**src/rtl/traffic_light_ctrl.sv**
```systemverilog
// traffic_light_ctrl
//
// Two-road intersection controller. A timed Moore FSM sequences the lamps
// for the main road and the side road. The main road rests in green. The
// side road is served only on demand: a vehicle on the side sensor, or a
// latched pedestrian request.
//
// Parameters:
//   GREEN_CYC  - green duration (minimum green for main, fixed green for side)
//   YELLOW_CYC - yellow duration, both roads
//   ALLRED_CYC - all-red clearance duration
//   CNT_W      - phase timer width; every duration must be in 1 .. 2**CNT_W
//
// Ports:
//   clk         in   rising-edge clock
//   rst_n       in   asynchronous active-low reset
//   side_req    in   side-road vehicle sensor (level, sampled every cycle)
//   ped_req     in   pedestrian button (pulse or level)
//   main_lt     out  main-road lamps {red, yellow, green}, one-hot
//   side_lt     out  side-road lamps {red, yellow, green}, one-hot
//   ped_walk    out  walk signal for crossing the main road (SIDE_G only)
//   ped_pending out  latched pedestrian request not yet served
//   sel         out  display mux select: 0 = main source, 1 = side source
//   dbg_state   out  raw FSM state register, for observation only
//
// Handshake: there is no valid/ready pair. side_req is a level that is
// sampled on every rising edge. A ped_req seen on any rising edge is latched
// into ped_pending and held until the next SIDE_G phase serves it.
module traffic_light_ctrl #(
  parameter int GREEN_CYC  = 8,
  parameter int YELLOW_CYC = 2,
  parameter int ALLRED_CYC = 1,
  parameter int CNT_W      = 4
) (
  input  logic       clk,
  input  logic       rst_n,
  input  logic       side_req,
  input  logic       ped_req,
  output logic [2:0] main_lt,
  output logic [2:0] side_lt,
  output logic       ped_walk,
  output logic       ped_pending,
  output logic       sel,
  output logic [2:0] dbg_state
);

  typedef enum logic [2:0] {
    MAIN_G = 3'd0,
    MAIN_Y = 3'd1,
    ALL_R1 = 3'd2,
    SIDE_G = 3'd3,
    SIDE_Y = 3'd4,
    ALL_R2 = 3'd5
  } state_e;

  // The timer is loaded with N-1 on entry, so a phase of N lasts N cycles.
  localparam logic [CNT_W-1:0] GREEN_LD  = CNT_W'(GREEN_CYC - 1);
  localparam logic [CNT_W-1:0] YELLOW_LD = CNT_W'(YELLOW_CYC - 1);
  localparam logic [CNT_W-1:0] ALLRED_LD = CNT_W'(ALLRED_CYC - 1);

  state_e           state_q, state_d;
  logic [CNT_W-1:0] cnt_q, cnt_d;
  logic             ped_q, ped_d;
  logic             reload;
  logic             cnt_zero;
  logic [CNT_W-1:0] load_val;

  always_ff @(posedge clk or negedge rst_n) begin
    if (!rst_n) begin
      state_q <= MAIN_G;
      cnt_q   <= GREEN_LD;
      ped_q   <= 1'b0;
    end else begin
      state_q <= state_d;
      cnt_q   <= cnt_d;
      ped_q   <= ped_d;
    end
  end

  assign cnt_zero = (cnt_q == '0);

  // Next state, timer and pedestrian latch.
  always_comb begin
    state_d  = state_q;
    reload   = 1'b0;
    load_val = ALLRED_LD;
    cnt_d    = cnt_q;
    ped_d    = ped_q;

    case (state_q)
      // Once the minimum green has run out, MAIN_G waits with the timer
      // parked at zero. The first request then exits on the next edge.
      MAIN_G: if (cnt_zero && (side_req || ped_q)) state_d = MAIN_Y;
      MAIN_Y: if (cnt_zero) state_d = ALL_R1;
      ALL_R1: if (cnt_zero) state_d = SIDE_G;
      SIDE_G: if (cnt_zero) state_d = SIDE_Y;
      SIDE_Y: if (cnt_zero) state_d = ALL_R2;
      ALL_R2: if (cnt_zero) state_d = MAIN_G;
      default: begin
        // An unused encoding recovers to main green with a fresh timer.
        state_d = MAIN_G;
        reload  = 1'b1;
      end
    endcase

    if (state_d != state_q) reload = 1'b1;

    case (state_d)
      MAIN_G, SIDE_G: load_val = GREEN_LD;
      MAIN_Y, SIDE_Y: load_val = YELLOW_LD;
      default:        load_val = ALLRED_LD;
    endcase

    if (reload)         cnt_d = load_val;
    else if (!cnt_zero) cnt_d = cnt_q - CNT_W'(1);

    // A request made during SIDE_G, or while entering it, is served by that
    // phase, so it is not latched. Entering SIDE_G clears the latch, and the
    // clear takes priority over a set in the same cycle.
    if (ped_req && (state_q != SIDE_G) && (state_d != SIDE_G)) ped_d = 1'b1;
    if ((state_d == SIDE_G) && (state_q != SIDE_G))            ped_d = 1'b0;
  end

  // Moore output decode: outputs depend only on registers.
  always_comb begin
    main_lt  = 3'b100;
    side_lt  = 3'b100;
    sel      = 1'b0;
    ped_walk = 1'b0;
    case (state_q)
      MAIN_G: main_lt = 3'b001;
      MAIN_Y: main_lt = 3'b010;
      SIDE_G: begin
        side_lt  = 3'b001;
        sel      = 1'b1;
        ped_walk = 1'b1;
      end
      SIDE_Y: begin
        side_lt = 3'b010;
        sel     = 1'b1;
      end
      default: ;
    endcase
  end

  assign ped_pending = ped_q;
  assign dbg_state   = state_q;

endmodule

```
**config.mk**
```make
export PLATFORM = ihp-sg13g2
export DESIGN_NAME = traffic_light_ctrl
export DESIGN_NICKNAME = d
export VERILOG_FILES = /design/src/rtl/traffic_light_ctrl.sv
export SDC_FILE = /design/constraint.sdc
export NUM_CORES = 1
export LEC_CHECK = 0
export ABC_AREA = 1
export BUFFER_PORTS_ARGS = -buffer_cell sg13g2_buf_2
export CAP_MARGIN = 15
export CORE_AREA = 20 20 83 86
export DETAILED_ROUTE_END_ITERATION = 7
export DIE_AREA = 0 0 103 106
export GPL_ROUTABILITY_DRIVEN = 0
export PLACE_DENSITY = 0.53
export RECOVER_POWER = 50
export SYNTH_ARGS = -nofsm -noshare
export SYNTH_HDL_FRONTEND = slang
export SYNTH_SLANG_ARGS = --single-unit
```
**constraint.sdc**
```tcl
create_clock -name clk -period 1.4 [get_ports clk]
set_input_delay 0.14 -clock clk [delete_from_list [all_inputs] [get_ports clk]]
set_output_delay 0.14 -clock clk [all_outputs]
set_load 0.01 [all_outputs]
```
==> results of run 1 <==
[per-stage QoR]
stage | hold slack, ns | util, %
2_1_floorplan | 0.237 | -
3_3_place_gp | 0.319 | 29.8
3_5_place_dp | 0.306 | 29.8
4_1_cts | 0.163 | 30.5
5_1_grt | 0.166 | 31.0
6_report | 0.167 | 31.0
[final cells by class]
cell class,instances,area (sq um),area share (%)
multi-input cells,54,492,42.0
inverters,16,96.2,8.22
flip-flops and latches,8,392,33.5
clock buffers,3,27.2,2.33
repair buffers,20,163,14.0
[logic make-up (layout without fill, tap and decap cells)]
logic type             count (synthesis)  after routing  share of synthesized area, %
AO/OA/AOI/OAI                          5              5                          4.80
AND/OR/NAND/NOR                       47             47                          41.8
XOR/XNOR                               2              2                          2.96
flip-flops                             8              8                          39.9
buffers and inverters                 17             39                          10.5
[state kept, by name, indices dropped and copies added, names as in the netlist]
| name | count |
|---|---|
| dbg_state | 3 |
| cnt_q | 4 |
| ped_pending | 1 |
[metal layers]
metal   vias to the layer above  wire, microns  part of all wire [%]  global-route usage [%]
Metal3                        0            643                    34                    3.09
Metal4                        0              0                     0                       0
Metal2                      223           1230                    66                    7.95
Metal1                      291              -                     -                       -
Metal5                        -              0                     0                       0
[worst max-delay path, cell delays in order (launching register included)]
cell and delay (ns):
dfrbpq_1 0.22, nand2_2 0.09, nor3_2 0.13, buf_2 0.12, nand2_2 0.05, nand2_2 0.05, nand3_1 0.13, nor2b_2 0.10
nand2_2 0.06, nand2_2 0.07, inv_2 0.04, nand2_1 0.03, nand2_1 0.05, nand2_1 0.03
[cell usage in the layout (no fill, tap or decap), types with 5 or more instances in the layout]
cell	n
inv_1	13
dfrbpq_1	8
nand3_1	5
buf_1	10
nand2_1	21
buf_2	13
nand2_2	7
nor2_1	6
[timing repair]
item / in CTS / in global routing
setup buffers: 0 / 3
gates resized for setup: 0 / 1
endpoints found under the setup margin: 0 / 3
[worst paths after layout]
path / to / slack [ns] / cells after the start
min: ped_pending$_DFFE_PN0P_ / 0.17 / 3
max: cnt_q[1]$_DFFE_PN1P_ / 0.12 / 13
max in group asynchronous: dbg_state[2]$_DFF_PN0_ / 1.04 / 1
min in group asynchronous: cnt_q[0]$_DFFE_PN1P_ / 0.34 / 1
min reg2reg: cnt_q[3]$_DFFE_PN0P_ / 0.32 / 2
max reg2reg: cnt_q[1]$_DFFE_PN1P_ / 0.12 / 13
==> flow_metrics.tcl, run 1 <==
set metrics [dict create \
    route.detailed.wl_per_inst_microns 18.5 \
    setup.worst_path.start_class "register" \
    worstSetupStartpoint "cnt_q[0]$_DFFE_PN1P_" \
    detailedPlacementHpwl_microns 1580 \
    slew_limit_fails 0 \
    synth_cell_types 19 \
    finish.cell_count_without_fillers 101 \
    setup_violations 0 \
    drt-initial-drc-count 32 \
    final_hold_vios 0 \
    worstPathMaxFanout 5 \
    die_w_microns 103 \
    io-pin-count 16 \
    yosys-top-cells-count "21 x nand2_1, 13 x inv_1, 8 x dfrbpq_1" \
    final_nets 107 \
    cts_made_buffers 3 \
    slew_headroom_pct 91.4 \
    fanout_violations 0 \
    antenna-diode-count 0 \
    final.period_utilization_pct 91.5 \
    synth_to_layout_area_growth_pct 19.2 \
    setup_slack_ns 0.119 \
    postLayoutCellArea_sq_um 1170 \
    detail_route.drc_violations 0 \
    die-area_sq_um 10900 \
    core_area_sq_um 3770 \
    yosysMostFrequentCell "nand2_1" \
    clk-insertion-delay-late_ns 0.15 \
    fraction_of_final_layout_cells_sized_beyond_drive_strength_1_pct 26.7 \
    synth_warnings 1 \
    drt.antenna.violating_nets 0 \
    postRouteWirelength_microns 1870 \
    synth_seq_area_share_pct 39.9 \
    grt_max_degree 9 \
    fillers 274 \
    arrival_time_of_data_at_the_critical_path_endpoint_ns 1.32 \
    hold_class "in -> reg" \
    clkTransAtPathRegs_ns 0.04 \
    timing.hold.worst.start "ped_req" \
    final_critical_period_ns 1.28 \
    gate_count_post_synth 79 \
    placementRows 16 \
    ys_top_cells_by_area "dfrbpq_1 40%, nand2_1 16%, nand2_2 7.8%, inv_1 7.2%, nand3_1 4.6%" \
    floorplan.initialDensity_pct 26.0 \
    cts.sink_count 8 \
    cts_max_level 1 \
    n_tap_cell 0 \
    avgSynthCellArea_sq_um 12.4 \
    cp.required_ns 1.43 \
    num_vias 514 \
    max_slew.worst_pin.slew_ns 0.216 \
    floorplan.die.height_microns 106 \
    grt_pass1_vias 524 \
    tritoncts "built" \
    synth_fp_nets 83 \
    regToRegStartpoint "cnt_q[0]$_DFFE_PN1P_" \
    final.setup_skew_ns 0.00146 \
    dominantRegCellSynth "dfrbpq_1" \
    setup.worst_path.end_class "register" \
    wire_length_of_the_first_global_routing_pass_microns 3100 \
    path_class "reg -> reg" \
    post-place-cells 95 \
    pre_cts_slack_ns 0.122 \
    cts_root_buf "buf_2" \
    yosys.area.top_type_share_pct 39.9 \
    ctsHoldBuffers 0 \
    max_cap_violations 0 \
    outcome "completed" \
    clock_tree.buffer_depth 2 \
    grt_setup_unrepaired "false" \
    netlist_area_sq_um 982 \
    fin_tns_setup_ns 0 \
    drt_pre_antenna_iters 4 \
    synth_seq_cells 8 \
    route.detailed.vias_per_inst 5.09 \
    port_buffers 15 \
    groute.usage.overall_pct 2.57 \
    max_freq_mhz 781 \
    grt_antenna_before_repair 0 \
    post_detailed_placement_cell_area_sq_um 1120 \
    synth_top_area_cell "dfrbpq_1" \
    gr-total-overflow 0 \
]
Power of run 1 is not shown: default switching activity piles up to over one toggle a cycle in this logic, so the estimate is an artifact.
==> run 2, diff against run 1 <==
--- a/config.mk
+++ b/config.mk
@@ -5,14 +5,13 @@
 export SDC_FILE = /design/constraint.sdc
 export NUM_CORES = 1
 export LEC_CHECK = 0
-export ABC_AREA = 1
 export BUFFER_PORTS_ARGS = -buffer_cell sg13g2_buf_2
 export CAP_MARGIN = 15
 export CORE_AREA = 20 20 83 86
 export DETAILED_ROUTE_END_ITERATION = 7
 export DIE_AREA = 0 0 103 106
 export GPL_ROUTABILITY_DRIVEN = 0
-export PLACE_DENSITY = 0.53
+export PLACE_DENSITY = 0.49
 export RECOVER_POWER = 50
 export SYNTH_ARGS = -nofsm -noshare
 export SYNTH_HDL_FRONTEND = slang
==> run 2 against run 1 <==
Against the previous run: synthesized area is 14% lower; first-iteration DRC count is 13% lower; sequential cell count stayed put; final area is 16% lower; worst hold slack better by 0.062 ns; synthesized cell count is 34% lower; die area stayed put; highest routed layer unchanged; non-clock buffer count is 3 lower; sequential share of layout area is 6.6 points higher; clock skew is 0.0021 ns higher.
==> flow_metrics.tcl, run 2 <==
set metrics [dict create \
    gate_count_post_synth 52 \
    final_hold_vios 0 \
    setup_slack_ns 0.345 \
    power.internal_mw 0.697 \
    setup.worst_path.end_class "output port" \
    synth_fp_nets 56 \
    antenna-diode-count 0 \
    regToRegStartpoint "dbg_state[0]$_DFF_PN0_" \
    worst-r2r-setup-slack_ns 0.51 \
    multiInputGateArea_sq_um 388 \
    worstSetupStartpoint "dbg_state[2]$_DFF_PN0_" \
    yosysMostFrequentCell "dfrbpq_1" \
    synth_to_layout_area_growth_pct 16.4 \
    synth_top_area_cell "dfrbpq_1" \
    synth_seq_cells 8 \
    clkTransAtPathRegs_ns 0.05 \
    grt_setup_unrepaired "false" \
    wire_length_of_the_first_global_routing_pass_microns 2480 \
    critPathTopFamily "simple AND/OR/NAND/NOR gates" \
    num_vias 397 \
    total_switching_power_mw 0.351 \
    path_class "reg -> out" \
    arrival_time_of_data_at_the_critical_path_endpoint_ns 0.91 \
    clock_power_share_pct 8.5 \
    cts_max_level 1 \
    max_cap_violations 0 \
    fanout_violations 0 \
    fin_tns_setup_ns 0 \
    setup.worst_path.start_class "register" \
    irDropWorstVdd_uv 3040 \
    static_leakage_nw 177 \
    path_cells "buf_1, nor2b_2, and2_1, or2_1, buf_2" \
    critical_path_buf_inv_count 2 \
    timing.hold.worst.start "ped_req" \
    mostFrequentLayoutCells "13 x buf_2, 8 x dfrbpq_1, 7 x buf_1" \
    fillers 270 \
    power_frac_seq_pct 48.3 \
    synth_cell_types 25 \
    synth_seq_area_share_pct 46.7 \
    yosys.area.top_type_share_pct 46.7 \
    placementRows 16 \
    drt.antenna.violating_nets 0 \
    cp.required_ns 1.26 \
    slew_headroom_pct 90.9 \
    cts_resized 0 \
    detailedPlacementHpwl_microns 1330 \
    crit_slowest_cell "dfrbpq_1" \
    cts.sink_count 8 \
    grt_antenna_before_repair 0 \
    post-place-cells 67 \
    route.detailed.vias_per_inst 5.67 \
    longest_individual_stage_delay_on_the_worst_path_ns 0.20 \
    floorplan.die.height_microns 106 \
    n_tap_cell 0 \
    power_density_nw_per_um2 1070 \
    worstPathMaxFanout 8 \
    tritoncts "built" \
    postRouteWirelength_microns 1630 \
    ctsHoldBuffers 0 \
    route.detailed.wl_per_inst_microns 23.3 \
    outcome "completed" \
    detail_route.drc_violations 0 \
    synth_warnings 1 \
    seq_area_sq_um 392 \
    hold_class "in -> reg" \
    largest_register "cnt_q" \
    final.setup_skew_ns 0.00361 \
    drt-initial-drc-count 28 \
    final_nets 76 \
    slew_limit_fails 0 \
    die_w_microns 103 \
    avgSynthCellArea_sq_um 16.2 \
    postCtsSetupBuffers 0 \
    grt_max_degree 9 \
    ys_top_cells_by_area "dfrbpq_1 47%, a221oi_1 5.2%, nor2_1 5.2%, and2_1 4.3%, mux2_1 4.3%" \
    final.period_utilization_pct 75.3 \
    netlist_area_sq_um 840 \
    gr-total-overflow 0 \
    io-pin-count 16 \
    pre_cts_slack_ns 0.501 \
    layout.cells.most_common "buf_2" \
    grt_pass1_vias 404 \
    final_critical_period_ns 1.05 \
    die-area_sq_um 10900 \
    clk-insertion-delay-late_ns 0.15 \
    power_switching_share_pct 33.5 \
    port_buffers 15 \
    p_comb_share_pct 43.1 \
    finish.cell_count_without_fillers 70 \
    largest_register_ff_count 4 \
    groute.usage.overall_pct 2.17 \
    yosys-top-cells-count "8 x dfrbpq_1, 6 x nor2_1, 4 x and2_1, 4 x inv_1" \
    max_slew.worst_pin.slew_ns 0.228 \
    max_freq_mhz 948 \
    drt_pre_antenna_iters 4 \
    setup_violations 0 \
    dominantRegCellSynth "dfrbpq_1" \
    fraction_of_final_layout_cells_sized_beyond_drive_strength_1_pct 24.3 \
    clock_tree.buffer_depth 2 \
    cts_root_buf "buf_2" \
    floorplan.initialDensity_pct 22.3 \
    cts_made_buffers 3 \
    core_area_sq_um 3770 \
]
## run 2: cell types whose count changed in the layout (fill, tap and decap cells not counted), moves of 2 or more
cell      previous run  this run
a221oi_1             0         3
and2_1               1         4
buf_1               10         7
inv_1               13         4
mux2_1               0         2
nand2_1             21         3
nand2_2              7         0
nand3_1              5         3
nor2b_1              0         2
## run 2: cell families (layout without fill, tap and decap cells)
group / after synthesis / count (layout) / synth area share [%]
simple gates: 26 / 26 / 28.9
compound gates: 8 / 8 / 11.2
flops: 8 / 8 / 46.7
buf+inv: 7 / 25 / 7.13
mux: 2 / 2 / 4.32
xor+xnor: 1 / 1 / 1.73
## run 2: path summary, 6_finish.rpt
check,end,depth (start not counted)
setup reg to reg,dbg_state[1]$_DFF_PN0_,3
hold reg to reg,cnt_q[2]$_DFFE_PN1P_,2
hold / removal,ped_pending$_DFFE_PN0P_,4
setup / recovery,sel,5
max in group asynchronous,cnt_q[1]$_DFFE_PN1P_,1
min in group asynchronous,ped_pending$_DFFE_PN0P_,1
## run 2: layer usage
| layer | routed length, microns | part of all wire [%] | GRT usage, % |
|---|---|---|---|
| Metal5 | 0 | 0 | 0 |
| Metal4 | 0 | 0 | 0 |
| Metal3 | 656 | 40 | 3.42 |
| Metal2 | 977 | 60 | 5.56 |
## run 2: area by class of cell
type,instances,area share [%]
sequential,8,40.1
clock buffer,3,2.78
inverter,5,2.97
timing repair buffer,17,14.5
multi-input combinational,37,39.7
## run 2: power by group through the flow
| stage | sequential [mW] | combinational, mW | clock (mW) |
|---|---|---|---|
| floorplan | 0.510 | 0.297 | 0 |
| global placement | 0.513 | 0.485 | 0 |
| detailed placement | 0.514 | 0.472 | 0 |
| CTS | 0.509 | 0.473 | 0.0944 |
| global route | 0.522 | 0.502 | 0.103 |
| finish | 0.507 | 0.452 | 0.0891 |
## run 2: stage by stage
stage	area (sq um)	utilization, %	power [mW]	hold slack, ns
2_1_floorplan	840	-	0.807	0.237
3_3_place_gp	960	25.4	0.998	0.294
3_5_place_dp	960	25.4	0.985	0.305
4_1_cts	987	26.2	1.08	0.224
5_1_grt	978	25.9	1.13	0.226
6_report	978	25.9	1.05	0.228
## run 2: worst reg2reg max path: stages (launching register included)
cell and delay, ns:
dfrbpq_1 0.26, inv_1 0.15, nor3_2 0.17, mux2_1 0.19
Power figures use the tool's default switching activity.
==> run 3, diff against run 2 <==
--- a/config.mk
+++ b/config.mk
@@ -11,7 +11,7 @@
 export DETAILED_ROUTE_END_ITERATION = 7
 export DIE_AREA = 0 0 103 106
 export GPL_ROUTABILITY_DRIVEN = 0
-export PLACE_DENSITY = 0.49
+export PLACE_DENSITY = 0.51
 export RECOVER_POWER = 50
 export SYNTH_ARGS = -nofsm -noshare
 export SYNTH_HDL_FRONTEND = slang
==> constraint.sdc (replaced) <==
create_clock -name clk -period 0.86 [get_ports clk]
set_input_delay 0.086 -clock clk [delete_from_list [all_inputs] [get_ports clk]]
set_output_delay 0.086 -clock clk [all_outputs]
set_load 0.01 [all_outputs]
==> run 3 against run 2 <==
Against the previous run: cell count rose by 13%; critical path depth fell by 1; clock power rose by 62%; sequential share of layout area fell by 3.4 points; first-iteration DRC count rose by 3.6%; via count rose by 15%; power rose by 83%; worst hold slack got worse by 0.054 ns; wire length rose by 16%.
==> flow_metrics.tcl, run 3 (same netlist as run 2, synthesis figures left out) <==
set metrics [dict create \
    slew_limit_fails 0 \
    core_area_sq_um 3770 \
    gr-total-overflow 0 \
    cts_max_level 1 \
    fraction_of_final_layout_cells_sized_beyond_drive_strength_1_pct 46.8 \
    io-pin-count 16 \
    cp.required_ns 0.77 \
    clock_tree.buffer_depth 2 \
    worstPathMaxFanout 6 \
    final.period_utilization_pct 99.8 \
    grt_max_degree 9 \
    path_class "reg -> out" \
    cts_root_buf "buf_2" \
    final_nets 85 \
    n_tap_cell 0 \
    largest_register "cnt_q" \
    drt-metal2-wl_microns 1190 \
    cts.sink_count 8 \
    largest_register_ff_count 4 \
    endpoint "sel" \
    clkTransAtPathRegs_ns 0.05 \
    setup_violations 0 \
    regToRegStartpoint "cnt_q[0]$_DFFE_PN1P_" \
    outcome "completed" \
    setup.worst_path.start_class "register" \
    setup.worst_path.end_class "output port" \
    static_leakage_nw 170 \
    max_slew.worst_pin.slew_ns 0.242 \
    multiInputGateArea_sq_um 406 \
    finish.cell_count_without_fillers 79 \
    final.setup_skew_ns 0.00410 \
    power_density_nw_per_um2 1750 \
    total_switching_power_mw 0.645 \
    clk-insertion-delay-late_ns 0.15 \
    synth_to_layout_area_growth_pct 30.7 \
    number_of_cells_traversed_by_the_worst_register_to_register_path 3 \
    reg2reg_to "dbg_state[0]$_DFF_PN0_" \
    postRouteWirelength_microns 1890 \
    tritoncts "built" \
    die_w_microns 103 \
    detailedPlacementHpwl_microns 1400 \
    route.detailed.vias_per_inst 5.80 \
    grt_setup_unrepaired "true" \
    layout.cells.most_common "buf_2" \
    drt_pre_antenna_iters 3 \
    detail_route.drc_violations 0 \
    floorplan.die.height_microns 106 \
    metal4_length_microns 25 \
    final_hold_vios 0 \
    worst-r2r-setup-slack_ns 0.04 \
    slew_headroom_pct 90.3 \
    seq_area_sq_um 403 \
    power_switching_share_pct 33.6 \
    clock_power_share_pct 7.5 \
    p_comb_share_pct 49.0 \
    groute.usage.overall_pct 2.39 \
    antenna-diode-count 0 \
    grt_pass1_vias 437 \
    power.internal_mw 1.27 \
    port_buffers 15 \
    power_frac_seq_pct 43.4 \
    fillers 266 \
    num_vias 458 \
    drt-initial-drc-count 29 \
    fanout_violations 0 \
    final_critical_period_ns 0.859 \
    routed-wl-metal3_microns 676 \
    grt_antenna_before_repair 0 \
    route.detailed.wl_per_inst_microns 23.9 \
    max_cap_violations 0 \
    setup_slack_ns 0.00143 \
    cts_made_buffers 3 \
    timing.hold.worst.start "ped_req" \
    arrival_time_of_data_at_the_critical_path_endpoint_ns 0.77 \
    max_freq_mhz 1160 \
    hold_class "in -> reg" \
    die-area_sq_um 10900 \
    fin_tns_setup_ns 0 \
    pre_cts_slack_ns 0.0159 \
    floorplan.initialDensity_pct 22.3 \
    mostFrequentLayoutCells "17 x buf_2, 10 x buf_1, 6 x dfrbpq_2" \
    irDropWorstVdd_uv 5630 \
    wire_length_of_the_first_global_routing_pass_microns 2800 \
    post-place-cells 70 \
    worstSetupStartpoint "dbg_state[2]$_DFF_PN0_" \
    drt.antenna.violating_nets 0 \
    placementRows 16 \
]
-- run 3: changes by cell type in the layout (fill, tap and decap cells not counted), moves of 3 or more --
cell	previous run	this run
buf_1	7	10
buf_2	13	17
dfrbpq_1	8	2
dfrbpq_2	0	6
nor2_1	6	3
nor2_2	0	3
-- run 3: power groups by stage --
stage | registers (mW) | logic (mW) | clock network, mW
2_1_floorplan | 0.830 | 0.484 | 0
6_report | 0.833 | 0.941 | 0.144
3_3_place_gp | 0.820 | 0.829 | 0
3_5_place_dp | 0.823 | 0.821 | 0
5_1_grt | 0.851 | 1.03 | 0.166
4_1_cts | 0.833 | 0.871 | 0.149
-- run 3: how the worst min path moves through the flow --
stage / endpoint / slack, ns / cells after the start
after floorplan: cnt_q[0]$_DFFE_PN1P_ / 0.18 / 0
after global placement: cnt_q[2]$_DFFE_PN1P_ / 0.29 / 2
after detailed placement: cnt_q[2]$_DFFE_PN1P_ / 0.29 / 2
after CTS: ped_pending$_DFFE_PN0P_ / 0.18 / 4
after global routing: ped_pending$_DFFE_PN0P_ / 0.17 / 4
final: ped_pending$_DFFE_PN0P_ / 0.17 / 4
-- run 3: cell type report --
| type | instances | share of cell area (%) |
|---|---|---|
| Clock buffer | 3 | 2.48 |
| Inverter | 5 | 2.98 |
| Multi-Input combinational cell | 37 | 37.0 |
| Sequential cell | 8 | 36.7 |
| Timing Repair Buffer | 26 | 20.8 |
-- run 3: per-stage QoR --
stage	area, sq um	utilization (%)	hold slack [ns]	power, mW
after CTS	1040	27.5	0.176	1.85
after global placement	989	26.2	0.295	1.65
after global routing	1100	29.1	0.174	2.05
final	1100	29.1	0.174	1.92
after detailed placement	989	26.2	0.294	1.64
after floorplan	840	-	0.183	1.31
-- run 3: layer usage --
layer,vias up,track usage [%],part of all wire (%)
Metal2,211,6.76,63
Metal1,241,-,-
Metal5,-,0,0
Metal3,6,3.32,36
Metal4,0,0,1.3
-- run 3: worst max-delay path: stages (launching register included) --
cell	delay (ns)
dfrbpq_2	0.22
nor2b_2	0.13
and2_2	0.12
or2_1	0.07
buf_2	0.08
-- run 3: timing repair --
item                                    4_1_cts  5_1_grt
pin swaps                                     2        6
endpoints found under the hold margin         0        0
endpoints found under the setup margin        8       11
resized for setup                             7        9
setup buffers                                 1        5
hold buffers                                  0        0
